===== src/rtl/alu_pkg.sv =====
// Shared ALU definitions: flag bit positions, flag vector type and mode encoding.
package alu_pkg;

  localparam int unsigned FLAG_W = 4;

  // Bit positions inside the {N,Z,C,V} flag vector
  localparam int unsigned FLAG_N = 3;
  localparam int unsigned FLAG_Z = 2;
  localparam int unsigned FLAG_C = 1;
  localparam int unsigned FLAG_V = 0;

  typedef logic [FLAG_W-1:0] alu_flags_t;

  // Adder operation encoding
  localparam logic ALU_MODE_ADD = 1'b0;
  localparam logic ALU_MODE_SUB = 1'b1;

endpackage : alu_pkg


===== src/rtl/alu_flag_gen.sv =====
// Combinational NZCV flag derivation from an adder result.
// Build option ALU_BORROW_FLAG_EN: when defined, C holds a borrow on subtraction
// (inverted carry); otherwise C is the raw carry in both modes.
module alu_flag_gen
  import alu_pkg::*;
#(
  parameter int unsigned WIDTH = 64
) (
  input  logic [WIDTH-1:0] result_i,
  input  logic             carry_i,
  input  logic             overflow_i,
  input  logic             mode_i,
  output alu_flags_t       flags_c
);

`ifndef ALU_BORROW_FLAG_EN
  // Mode only matters for the borrow-style carry
  logic unused_mode;
  assign unused_mode = mode_i;
`endif

  // Assemble {N,Z,C,V}
  always_comb begin
    flags_c         = '0;
    flags_c[FLAG_N] = result_i[WIDTH-1];
    flags_c[FLAG_Z] = (result_i == '0);
    flags_c[FLAG_V] = overflow_i;
`ifdef ALU_BORROW_FLAG_EN
    flags_c[FLAG_C] = (mode_i == ALU_MODE_SUB) ? ~carry_i : carry_i;
`else
    flags_c[FLAG_C] = carry_i;
`endif
  end

endmodule : alu_flag_gen


===== src/rtl/alu_result_stage.sv =====
// Registered output stage behind the add/sub unit: small result FIFO with
// valid/ready handshake, flags captured at push, architectural flags committed
// on pop. Build option ALU_BORROW_FLAG_EN selects borrow-style C (see alu_flag_gen).
module alu_result_stage
  import alu_pkg::*;
#(
  parameter int unsigned WIDTH = 64,
  parameter int unsigned DEPTH = 2
) (
  input  logic             clk,
  input  logic             rst_n,
  input  logic             in_valid,
  output logic             in_ready,
  input  logic [WIDTH-1:0] in_result,
  input  logic             in_carry,
  input  logic             in_overflow,
  input  logic             in_mode,
  input  logic             in_set_flags,
  input  logic             flush,
  output logic             out_valid,
  input  logic             out_ready,
  output logic [WIDTH-1:0] out_result,
  output logic [3:0]       out_flags,
  output logic [3:0]       flags_q
);

  localparam int unsigned PTR_W = (DEPTH > 1) ? $clog2(DEPTH) : 1;
  localparam int unsigned CNT_W = $clog2(DEPTH + 1);

  logic [PTR_W-1:0] wr_ptr_q, wr_ptr_d;
  logic [PTR_W-1:0] rd_ptr_q, rd_ptr_d;
  logic [CNT_W-1:0] count_q, count_d;
  alu_flags_t       flags_d;

  logic [WIDTH-1:0] data_mem [DEPTH];
  alu_flags_t       flg_mem  [DEPTH];
  logic             set_mem  [DEPTH];

  alu_flags_t       in_flags_c;
  logic             push_c;
  logic             pop_c;

  // Flags are computed once on the way in and stored with the result
  alu_flag_gen #(
    .WIDTH (WIDTH)
  ) u_flag_gen (
    .result_i   (in_result),
    .carry_i    (in_carry),
    .overflow_i (in_overflow),
    .mode_i     (in_mode),
    .flags_c    (in_flags_c)
  );

  assign in_ready   = (count_q != CNT_W'(DEPTH));
  assign out_valid  = (count_q != '0);
  assign push_c     = in_valid & in_ready;
  assign pop_c      = out_valid & out_ready;
  assign out_result = out_valid ? data_mem[rd_ptr_q] : '0;
  assign out_flags  = out_valid ? flg_mem[rd_ptr_q]  : '0;

  // Next-state for pointers, occupancy and committed flags; flush wins
  always_comb begin
    wr_ptr_d = wr_ptr_q;
    rd_ptr_d = rd_ptr_q;
    count_d  = count_q;
    flags_d  = flags_q;
    if (flush) begin
      wr_ptr_d = '0;
      rd_ptr_d = '0;
      count_d  = '0;
    end else begin
      if (push_c) begin
        wr_ptr_d = wr_ptr_q + PTR_W'(1);
      end
      if (pop_c) begin
        rd_ptr_d = rd_ptr_q + PTR_W'(1);
        if (set_mem[rd_ptr_q]) begin
          flags_d = flg_mem[rd_ptr_q];
        end
      end
      if (push_c && !pop_c) begin
        count_d = count_q + CNT_W'(1);
      end else if (!push_c && pop_c) begin
        count_d = count_q - CNT_W'(1);
      end
    end
  end

  // Control state registers
  always_ff @(posedge clk or negedge rst_n) begin
    if (!rst_n) begin
      wr_ptr_q <= '0;
      rd_ptr_q <= '0;
      count_q  <= '0;
      flags_q  <= '0;
    end else begin
      wr_ptr_q <= wr_ptr_d;
      rd_ptr_q <= rd_ptr_d;
      count_q  <= count_d;
      flags_q  <= flags_d;
    end
  end

  // Entry storage, no reset needed since it is masked while empty
  always_ff @(posedge clk) begin
    if (push_c && !flush) begin
      data_mem[wr_ptr_q] <= in_result;
      flg_mem[wr_ptr_q]  <= in_flags_c;
      set_mem[wr_ptr_q]  <= in_set_flags;
    end
  end

endmodule : alu_result_stage


===== config.mk =====
export PLATFORM = ihp-sg13g2
export DESIGN_NAME = alu_result_stage
export DESIGN_NICKNAME = d
export VERILOG_FILES = /design/src/rtl/alu_pkg.sv /design/src/rtl/alu_flag_gen.sv /design/src/rtl/alu_result_stage.sv
export SDC_FILE = /design/constraint.sdc
export NUM_CORES = 1
export LEC_CHECK = 0
export ABC_AREA = 1
export BUFFER_PORTS_ARGS = -buffer_cell sg13g2_buf_2
export CORE_MARGIN = 24
export CORE_UTILIZATION = 45
export CTS_CLUSTER_DIAMETER = 30
export DETAILED_ROUTE_END_ITERATION = 6
export PLACE_DENSITY = 0.68
export RECOVER_POWER = 50
export SLEW_MARGIN = 10
export SYNTH_ARGS = -nofsm -noshare
export SYNTH_HDL_FRONTEND = slang
export SYNTH_HIERARCHICAL = 1
export SYNTH_SLANG_ARGS = --single-unit

===== constraint.sdc =====
create_clock -name clk -period 1.51 [get_ports clk]
set_input_delay 0.2265 -clock clk [delete_from_list [all_inputs] [get_ports clk]]
set_output_delay 0.2265 -clock clk [all_outputs]
set_load 0.03 [all_outputs]

==> Word level (Yosys, flattened, before mapping) <==
Memory sizes are Yosys's and may differ from the RTL's.
Cells that the tools add are included.
{ "totals": {"mem_bits_rw": 138, "reg_bits": 8, "in_bits": 73, "mem_count": 3, "wordCells": 38, "out_inout_bits": 74} }
{ "classes": {"n_eq_ne": 1, "bitwise_logic": 3, "muxes": 11, "n_addsub": 4, "reduce_logical": 12} }
{ "mem_list": {"columns": ["memory", "depth", "width", "rd", "rd_ports_with_merged_regs", "write_ports", "line", "rtl"], "rows": [
  ["data_mem", 2, 64, 1, 0, 1, "alu_result_stage.sv:35", "logic [WIDTH-1:0] data_mem [DEPTH];"],
  ["flg_mem", 2, 4, 1, 0, 1, "alu_result_stage.sv:36", "alu_flags_t flg_mem [DEPTH];"],
  ["set_mem", 2, 1, 1, 0, 1, "alu_result_stage.sv:37", "logic set_mem [DEPTH];"]
]} }
{ "ops": {"columns": ["cell", "count"], "rows": [
  ["64-bit zero test", 1],
  ["64-bit two-way mux", 1],
  ["1-bit two-way mux", 6],
  ["2-bit two-way mux", 3],
  ["2-bit nonzero test", 3],
  ["4-bit two-way mux", 1],
  ["1-bit logical AND", 3],
  ["1-bit zero test", 3],
  ["3-bit AND reduction", 1],
  ["3-bit nonzero test", 1],
  ["1-bit adder (second input constant)", 2],
  ["2-bit by 1-bit adder with 2-bit output (second input constant)", 1],
  ["1-bit AND", 2],
  ["2-bit inequality test (second input constant)", 1],
  ["2-bit by 1-bit subtractor with 2-bit output (second input constant)", 1],
  ["1-bit NOT", 1]
]} }

==> Logic depth before layout (Yosys ltp) <==
Gate-level depths: netlist (run 1).
{ "logic_depth": {"depth_word": 7, "ltp_mapped": 9, "ltp_nobuf": 9} }

==> Modules after synthesis <==
Netlist (run 1), hierarchy kept.
{ "by_module_without_submodules": {"columns": ["mod", "cells_per_inst", "area_each_um2", "seq_area_each_um2", "instances"], "rows": [
  ["alu_result_stage", 795, 12435.9, 7152.4, 1],
  ["alu_flag_gen", 82, 671.3, 0.0, 1]
]} }

==> Least setup slack after synthesis (run 1) <==
No wires, ideal clock.
{ "synth_path": {"kind": "flip-flop to output port", "from": "register count_q[1]", "to": "output port out_result[42]", "setup_slack_ns": 0.392, "path_buffers": 1, "required_time_ns": 1.283, "arrival_ns": 0.891, "path_stages_with_launch": 6, "path_cell_list": "dfrbpq_1 > nor2_2 > inv_1 > buf_1 > o21ai_1 > a21oi_1"} }
{ "synth_between": {"elab_chain_cells": 2} }
{ "synth_rtl": {"columns": ["item", "line", "rtl"], "rows": [
  ["start, declared", "alu_result_stage.sv:32", "logic [CNT_W-1:0] count_q, count_d;"],
  ["start signal, assigned", "alu_result_stage.sv:99", "count_q <= count_d;"],
  ["2-bit nonzero test", "alu_result_stage.sv:55", "assign out_valid = (count_q != '0);"],
  ["via out_valid", "alu_result_stage.sv:20", "output logic out_valid,"],
  ["64-bit two-way mux", "alu_result_stage.sv:58", "assign out_result = out_valid ? data_mem[rd_ptr_q] : '0;"],
  ["end, declared", "alu_result_stage.sv:22", "output logic [WIDTH-1:0] out_result,"]
]} }
The timed path passes the listed nets, and every way through them passes these cells.

==> Worst setup path after layout (run 1) <==
{ "layout_path": {"from": "register count_q[1]", "to": "output port out_result[38]"} }
{ "layout_between": {"elab_chain_cells": 2} }
{ "layout_rtl": {"columns": ["item", "line"], "rows": [
  ["2-bit nonzero test", "alu_result_stage.sv:55"],
  ["64-bit two-way mux", "alu_result_stage.sv:58"]
]} }
Every way passes these cells.

==> impl_results.md, run 1 <==
* Status: finished, violations left
* Violated checks: max-fanout violations
* Syn Inst Count at 877
* Critical Path End Type: primary output
* FF-to-FF path depth at 8
* CTS tree: built
* Initial DRC Count at 276
* First-pass GRT wire length at 41400 µm
* VDD IR-drop max at 14.8 mV
* Clock tree sinks at 146
* Worst-Margin Slew at 289 ps
* Die width at 219 µm
* Reg2reg start: count_q[0]
* Die Ht at 219 µm
* GPL Wtd Cong at 0.552
* Worst setup path end: out_result[38]
* Port buffer count at 145
* Largest net degree at the start of global routing at 17
* Final min period at 1440 ps
* WL per Instance at 22.1 µm
* Max-fanout violation count at 1
* Post-synth top area share at 54.6%
* Fmax at 693 MHz
* Post-synthesis mux area share at 0%
* Most frequent cells in the layout: o21ai_1 (213), nand2_1 (161), inv_1 (156)
* Total number of vias at 6229
* Crit path required time at 1280 ps
* Final Skew at 3.29 ps
* Mapped Area at 0.0131 mm²
* Worst rel slew slack at 88.5%
* Initial antenna violation count at 0
* Overflow after GRT at 0
* Dominant cells by area after synthesis: dfrbpq_1 (55%), o21ai_1 (15%), nand2_1 (8.9%)
* Reg clk slew, reported paths at 20 ps
* Metal4 routed WL at 360 µm
* Commonest non-fill, non-tap cell in the layout: o21ai_1
* Area Growth Syn to Fin at 35.0%
* MaxCap Viol Count at 0
* CTS root buf: buf_8
* Drt pass-1 iters at 4
* Post-Syn Area per Cell at 14.9 µm²
* CTS H-Tree Depth at 5
* Design area at 0.0177 mm²
* Hold-fix buffers, CTS at 0
* Clk Latency, worst-skew pair at 370 ps
* Total track usage at 7.60%
* Critical Path Source Type: flip-flop
* DRC violations left at 0
* Leak pwr at 781 nW
* Share of the yosys chip area belonging to registers at 54.6%
* Starting Density at 46.2%
* XOR/XNOR share of the synthesized area at 0.111%
* WS Path Type: reg2out
* Dpl cell area at 0.0155 mm²
* Finish-stage setup viols at 0
* PD cells at 920 mW/mm²
* Yosys warning count at 4
* ANT nets after route at 0
* R2R Path End: data_mem[1][31]
* Critical Path Fanout Max at 8
* Register area at 0.00716 mm²
* Slew Limit Fails at 0
* Worst hold path class: in2reg
* Core footprint at 0.0283 mm²
* DP HPWL at 21900 µm
* Post-synth cell types at 22
* Layout Nets at 1335
* Crit. Startpoint: count_q[1]
* Complex-gate fraction of the synthesized area at 19.4%
* RSZ-0062 raised after global routing: yes
* Final Hold Vio Count at 0
* Fill cells at 1523
* Clk buf depth at 3
* Tcrit/Tclk final at 95.5%
* CP arrival at 1220 ps
* Number of global-route vias before repair at 6352
* WL Metal2 at 14900 µm
* N_diodes at 0
* Num CTS Buffers at 49
* Die area at 0.0478 mm²
* Metal3 WL at 12800 µm
* FF-to-FF setup slack at 130 ps
* Largest family of logic cells by synthesized area: compound AO/OA/AOI/OAI gates
* Hold path cells at 3
* Synth Register Bits at 146
* Layout cell share with drive strength beyond 1 at 20.8%
* Yosys top cell by area: dfrbpq_1
* Multi-input gate area at 0.00440 mm²
* Vias/cell at 4.89
* TAP cells at 0
* Finished Core Util at 62.4%
* Final wirelength at 28100 µm
* # IOs at 147
* Row count at 44
* Post-synthesis simple-gate area fraction at 13.9%
## metal layers
layer | vias to the layer above | global-route usage [%] | share of wire [%]
Metal5 | - | 0 | 0
Metal4 | 0 | 0.0642 | 1.3
Metal3 | 66 | 13.0 | 46
Metal2 | 2641 | 17.8 | 53
Metal1 | 3522 | - | -
## power breakdown
group / switching, W / total, W / internal [W]
logic: 0.00227 / 0.00378 / 0.00151
registers: 0.000520 / 0.00795 / 0.00743
clock network: 0.00138 / 0.00455 / 0.00316
total: 0.00417 / 0.0163 / 0.0121
## cells in the mapped netlist
cell,number
o21ai_1,213
nand2_1,160
dfrbpq_1,146
inv_1,142
a21oi_1,65
nor2_1,32
buf_2,27
inv_2,16
buf_1,13
nand2b_1,13
nor2_2,10
buf_4,8
buf_8,8
and2_1,7
nand2_2,6
nand3_1,5
a21oi_2,1
buf_16,1
nand4_1,1
nor2b_2,1
tiehi,1
xor2_1,1
## area by class of cell
| type | instances | area share [%] |
|---|---|---|
| multi-input combinational | 515 | 24.9 |
| clock inverter | 14 | 0.431 |
| sequential | 146 | 40.4 |
| clock buffer | 49 | 8.50 |
| inverter | 158 | 5.02 |
| timing repair buffer | 254 | 15.1 |
| tie | 138 | 5.66 |
## registers in the layout, summed over array words and instances, names as in the netlist
signal    count
data_mem    128
flg_mem       8
rd_ptr_q      1
count_q       2
flags_q       4
wr_ptr_q      1
set_mem       2
## metrics by stage
stage	cells	setup WS, ps	setup TNS, ps	hold WS, ps	power (W)
2_1_floorplan	1014	392	0	265	0.0102
3_3_place_gp	1196	221	0	276	0.0113
3_5_place_dp	1196	202	0	279	0.0115
4_1_cts	1262	3.71	0	35.4	0.0161
5_1_grt	1274	-34.8	-608	38.6	0.0170
6_report	1274	67.7	0	56.2	0.0163
## worst max-delay path: stages, from the launching register on
cell      delay (ps)
dfrbpq_2         190
nor2_1           110
inv_2             70
buf_8            100
buf_8             80
buf_8             80
o21ai_1           40
a21oi_1           50
buf_2            130
## kinds of logic after synthesis
family                 after synthesis
AND/OR/NAND/NOR                    235
AO/OA/AOI/OAI                      279
other                                1
buffers and inverters              215
XOR/XNOR                             1
flip-flops                         146
## timing repair
item                                    4_1_cts  5_1_grt
setup buffers                                 3       12
pin swaps                                     0       14
gates resized for setup                      18       52
cloned                                        0        0
endpoints found under the setup margin       65       59
## worst min path at each step
stage,start,endpoint,slack [ps]
detailed placement,flg_mem[0][2],flg_mem[0][2],280
finish,in_result[4],data_mem[0][4],60
CTS,in_result[4],data_mem[0][4],40
floorplan,flg_mem[0][3],flg_mem[0][3],260
global route,in_result[42],data_mem[1][42],40
global placement,flg_mem[0][0],flg_mem[0][0],280
Power figures use the tool's default switching activity.
==> run 2, diff against run 1 <==
Settings changed: CTS_BUF_LIST set to sg13g2_buf_8.
==> impl_results.md, run 2 (same netlist as run 1, synthesis figures left out) <==
* Status: finished, violations left (unchanged)
* Violated checks: max-fanout violations (unchanged)
* PD cells at 894 mW/mm² (was 920 mW/mm²)
* WL per Instance at 21.7 µm (was 22.1 µm)
* Slew Limit Fails at 0 (unchanged)
* DP HPWL at 21900 µm (unchanged)
* Clk buf depth at 3 (unchanged)
* Worst-Margin Slew at 294 ps (was 289 ps)
* Drt pass-1 iters at 4 (unchanged)
* VDD IR-drop max at 14.3 mV (was 14.8 mV)
* Die area at 0.0478 mm² (unchanged)
* Finish-stage setup viols at 0 (unchanged)
* N_diodes at 0 (unchanged)
* Critical Path Source Type: flip-flop (unchanged)
* Final Skew at 4.51 ps (was 3.29 ps)
* Max-fanout violation count at 1 (unchanged)
* Clk Latency, worst-skew pair at 300 ps (was 370 ps)
* Final instance count without filler cells at 1263 (was 1274)
* Final Hold Vio Count at 0 (unchanged)
* Critical Path Fanout Max at 8 (unchanged)
* Tcrit/Tclk final at 94.4% (was 95.5%)
* Multi-input gate area at 0.00437 mm² (was 0.00440 mm²)
* Layout cell share with drive strength beyond 1 at 20.0% (was 20.8%)
* CTS tree: built (unchanged)
* Area Growth Syn to Fin at 28.9% (was 35.0%)
* Fill cells at 1602 (was 1523)
* CTS H-Tree Depth at 5 (unchanged)
* Largest registers: data_mem (128), flg_mem (8), flags_q (4) (unchanged)
* Die width at 219 µm (unchanged)
* Initial DRC Count at 202 (was 276)
* Initial antenna violation count at 0 (unchanged)
* ANT nets after route at 0 (unchanged)
* Clock tree sinks at 146 (unchanged)
* DRC violations left at 0 (unchanged)
* Layout Nets at 1324 (was 1335)
* Final min period at 1420 ps (was 1440 ps)
* Worst hold path class: in2reg (unchanged)
* TAP cells at 0 (unchanged)
* Vias/cell at 4.86 (was 4.89)
* Worst rel slew slack at 88.3% (was 88.5%)
* MaxCap Viol Count at 0 (unchanged)
* Overflow after GRT at 0 (unchanged)
* Max reg flops at 128 (unchanged)
* Total placed cells including tap cells at 1196 (unchanged)
* Number of global-route vias before repair at 6332 (was 6352)
* Finished Core Util at 59.6% (was 62.4%)
* WS Path Type: reg2out (unchanged)
* Metal4 routed WL at 310 µm (was 360 µm)
* Num CTS Buffers at 49 (unchanged)
* Core footprint at 0.0283 mm² (unchanged)
* GPL Wtd Cong at 0.552 (unchanged)
* Critical Path End Type: primary output (unchanged)
* Largest net degree at the start of global routing at 17 (unchanged)
* Fmax at 702 MHz (was 693 MHz)
* Final wirelength at 27400 µm (was 28100 µm)
* Min Hold Slack at 122 ps (was 56.2 ps)
* Reg clk slew, reported paths at 30 ps (was 20 ps)
* Commonest non-fill, non-tap cell in the layout: o21ai_1 (unchanged)
* Die Ht at 219 µm (unchanged)
* First-pass GRT wire length at 41000 µm (was 41400 µm)
* # IOs at 147 (unchanged)
* Port buffer count at 145 (unchanged)
* Total track usage at 7.54% (was 7.60%)
* WL Metal2 at 14400 µm (was 14900 µm)
* Starting Density at 46.2% (unchanged)
* Register area at 0.00716 mm² (about the same)
* Crit path required time at 1280 ps (about the same)
* Largest Register: data_mem (unchanged)
* CTS root buf: buf_8 (unchanged)
* RSZ-0062 raised after global routing: yes (unchanged)
* Metal3 WL at 12700 µm (was 12800 µm)
* Row count at 44 (unchanged)
* Leak pwr at 804 nW (was 781 nW)
* Most frequent cells in the layout: o21ai_1 (213), nand2_1 (161), inv_1 (156) (unchanged)
* CP arrival at 1200 ps (was 1220 ps)
* Total number of vias at 6132 (was 6229)
[run 2: changes by cell type in the layout (fill, tap and decap cells not counted), sizes merged]
cell / before / now
buf: 303 / 292
[run 2: layout make-up]
class                   count  share of cell area [%]
clock buffers              49                    6.84
clock inverters            14                   0.451
inverters                 158                    5.26
multi-input cells         515                    25.8
flip-flops and latches    146                    42.4
tie cells                 138                    5.93
repair buffers            243                    13.3
[run 2: path summary, 6_finish.rpt]
| kind | slack [ps] | cells after the start | to | from |
|---|---|---|---|---|
| min | 120 | 3 | data_mem[0][19] | in_result[19] |
| min in group asynchronous | 260 | 1 | count_q[0] | rst_n |
| max in group asynchronous | 1220 | 1 | flags_q[1] | rst_n |
| min reg2reg | 290 | 2 | data_mem[1][56] | data_mem[1][56] |
| max reg2reg | 160 | 8 | data_mem[1][31] | count_q[1] |
| max | 90 | 5 | out_result[55] | rd_ptr_q |
[run 2: timing repair]
| action | CTS | global route |
|---|---|---|
| gates resized for setup | 10 | 16 |
| endpoints found under the setup margin | 56 | 43 |
| pin swaps | 0 | 0 |
| setup buffers | 1 | 3 |
| hold buffers | 0 | 0 |
[run 2: per-layer routing]
metal,track usage [%],part of all wire (%)
Metal2,17.6,52
Metal3,13.0,46
Metal4,0.0642,1.1
Metal5,0,0
[run 2: critical path, cell delays in order (launching register included)]
cell	delay, ps
dfrbpq_2	270
buf_4	160
buf_4	120
o21ai_1	70
a21oi_1	120
buf_2	150
[run 2: power by group]
group / switching (W) / internal, W
Clock: 0.00125 / 0.00240
Combinational: 0.00220 / 0.00132
Sequential: 0.000517 / 0.00743
Total: 0.00397 / 0.0111
[run 2: through the flow]
step                area [µm²]  worst slack (ps)  TNS, ps  total power (W)
floorplan                14100               392        0           0.0102
global placement         15500               221        0           0.0113
detailed placement       15500               202        0           0.0115
CTS                      16800              1.14        0           0.0152
global route             16900             -1.47    -1.47           0.0159
finish                   16900              85.0        0           0.0151
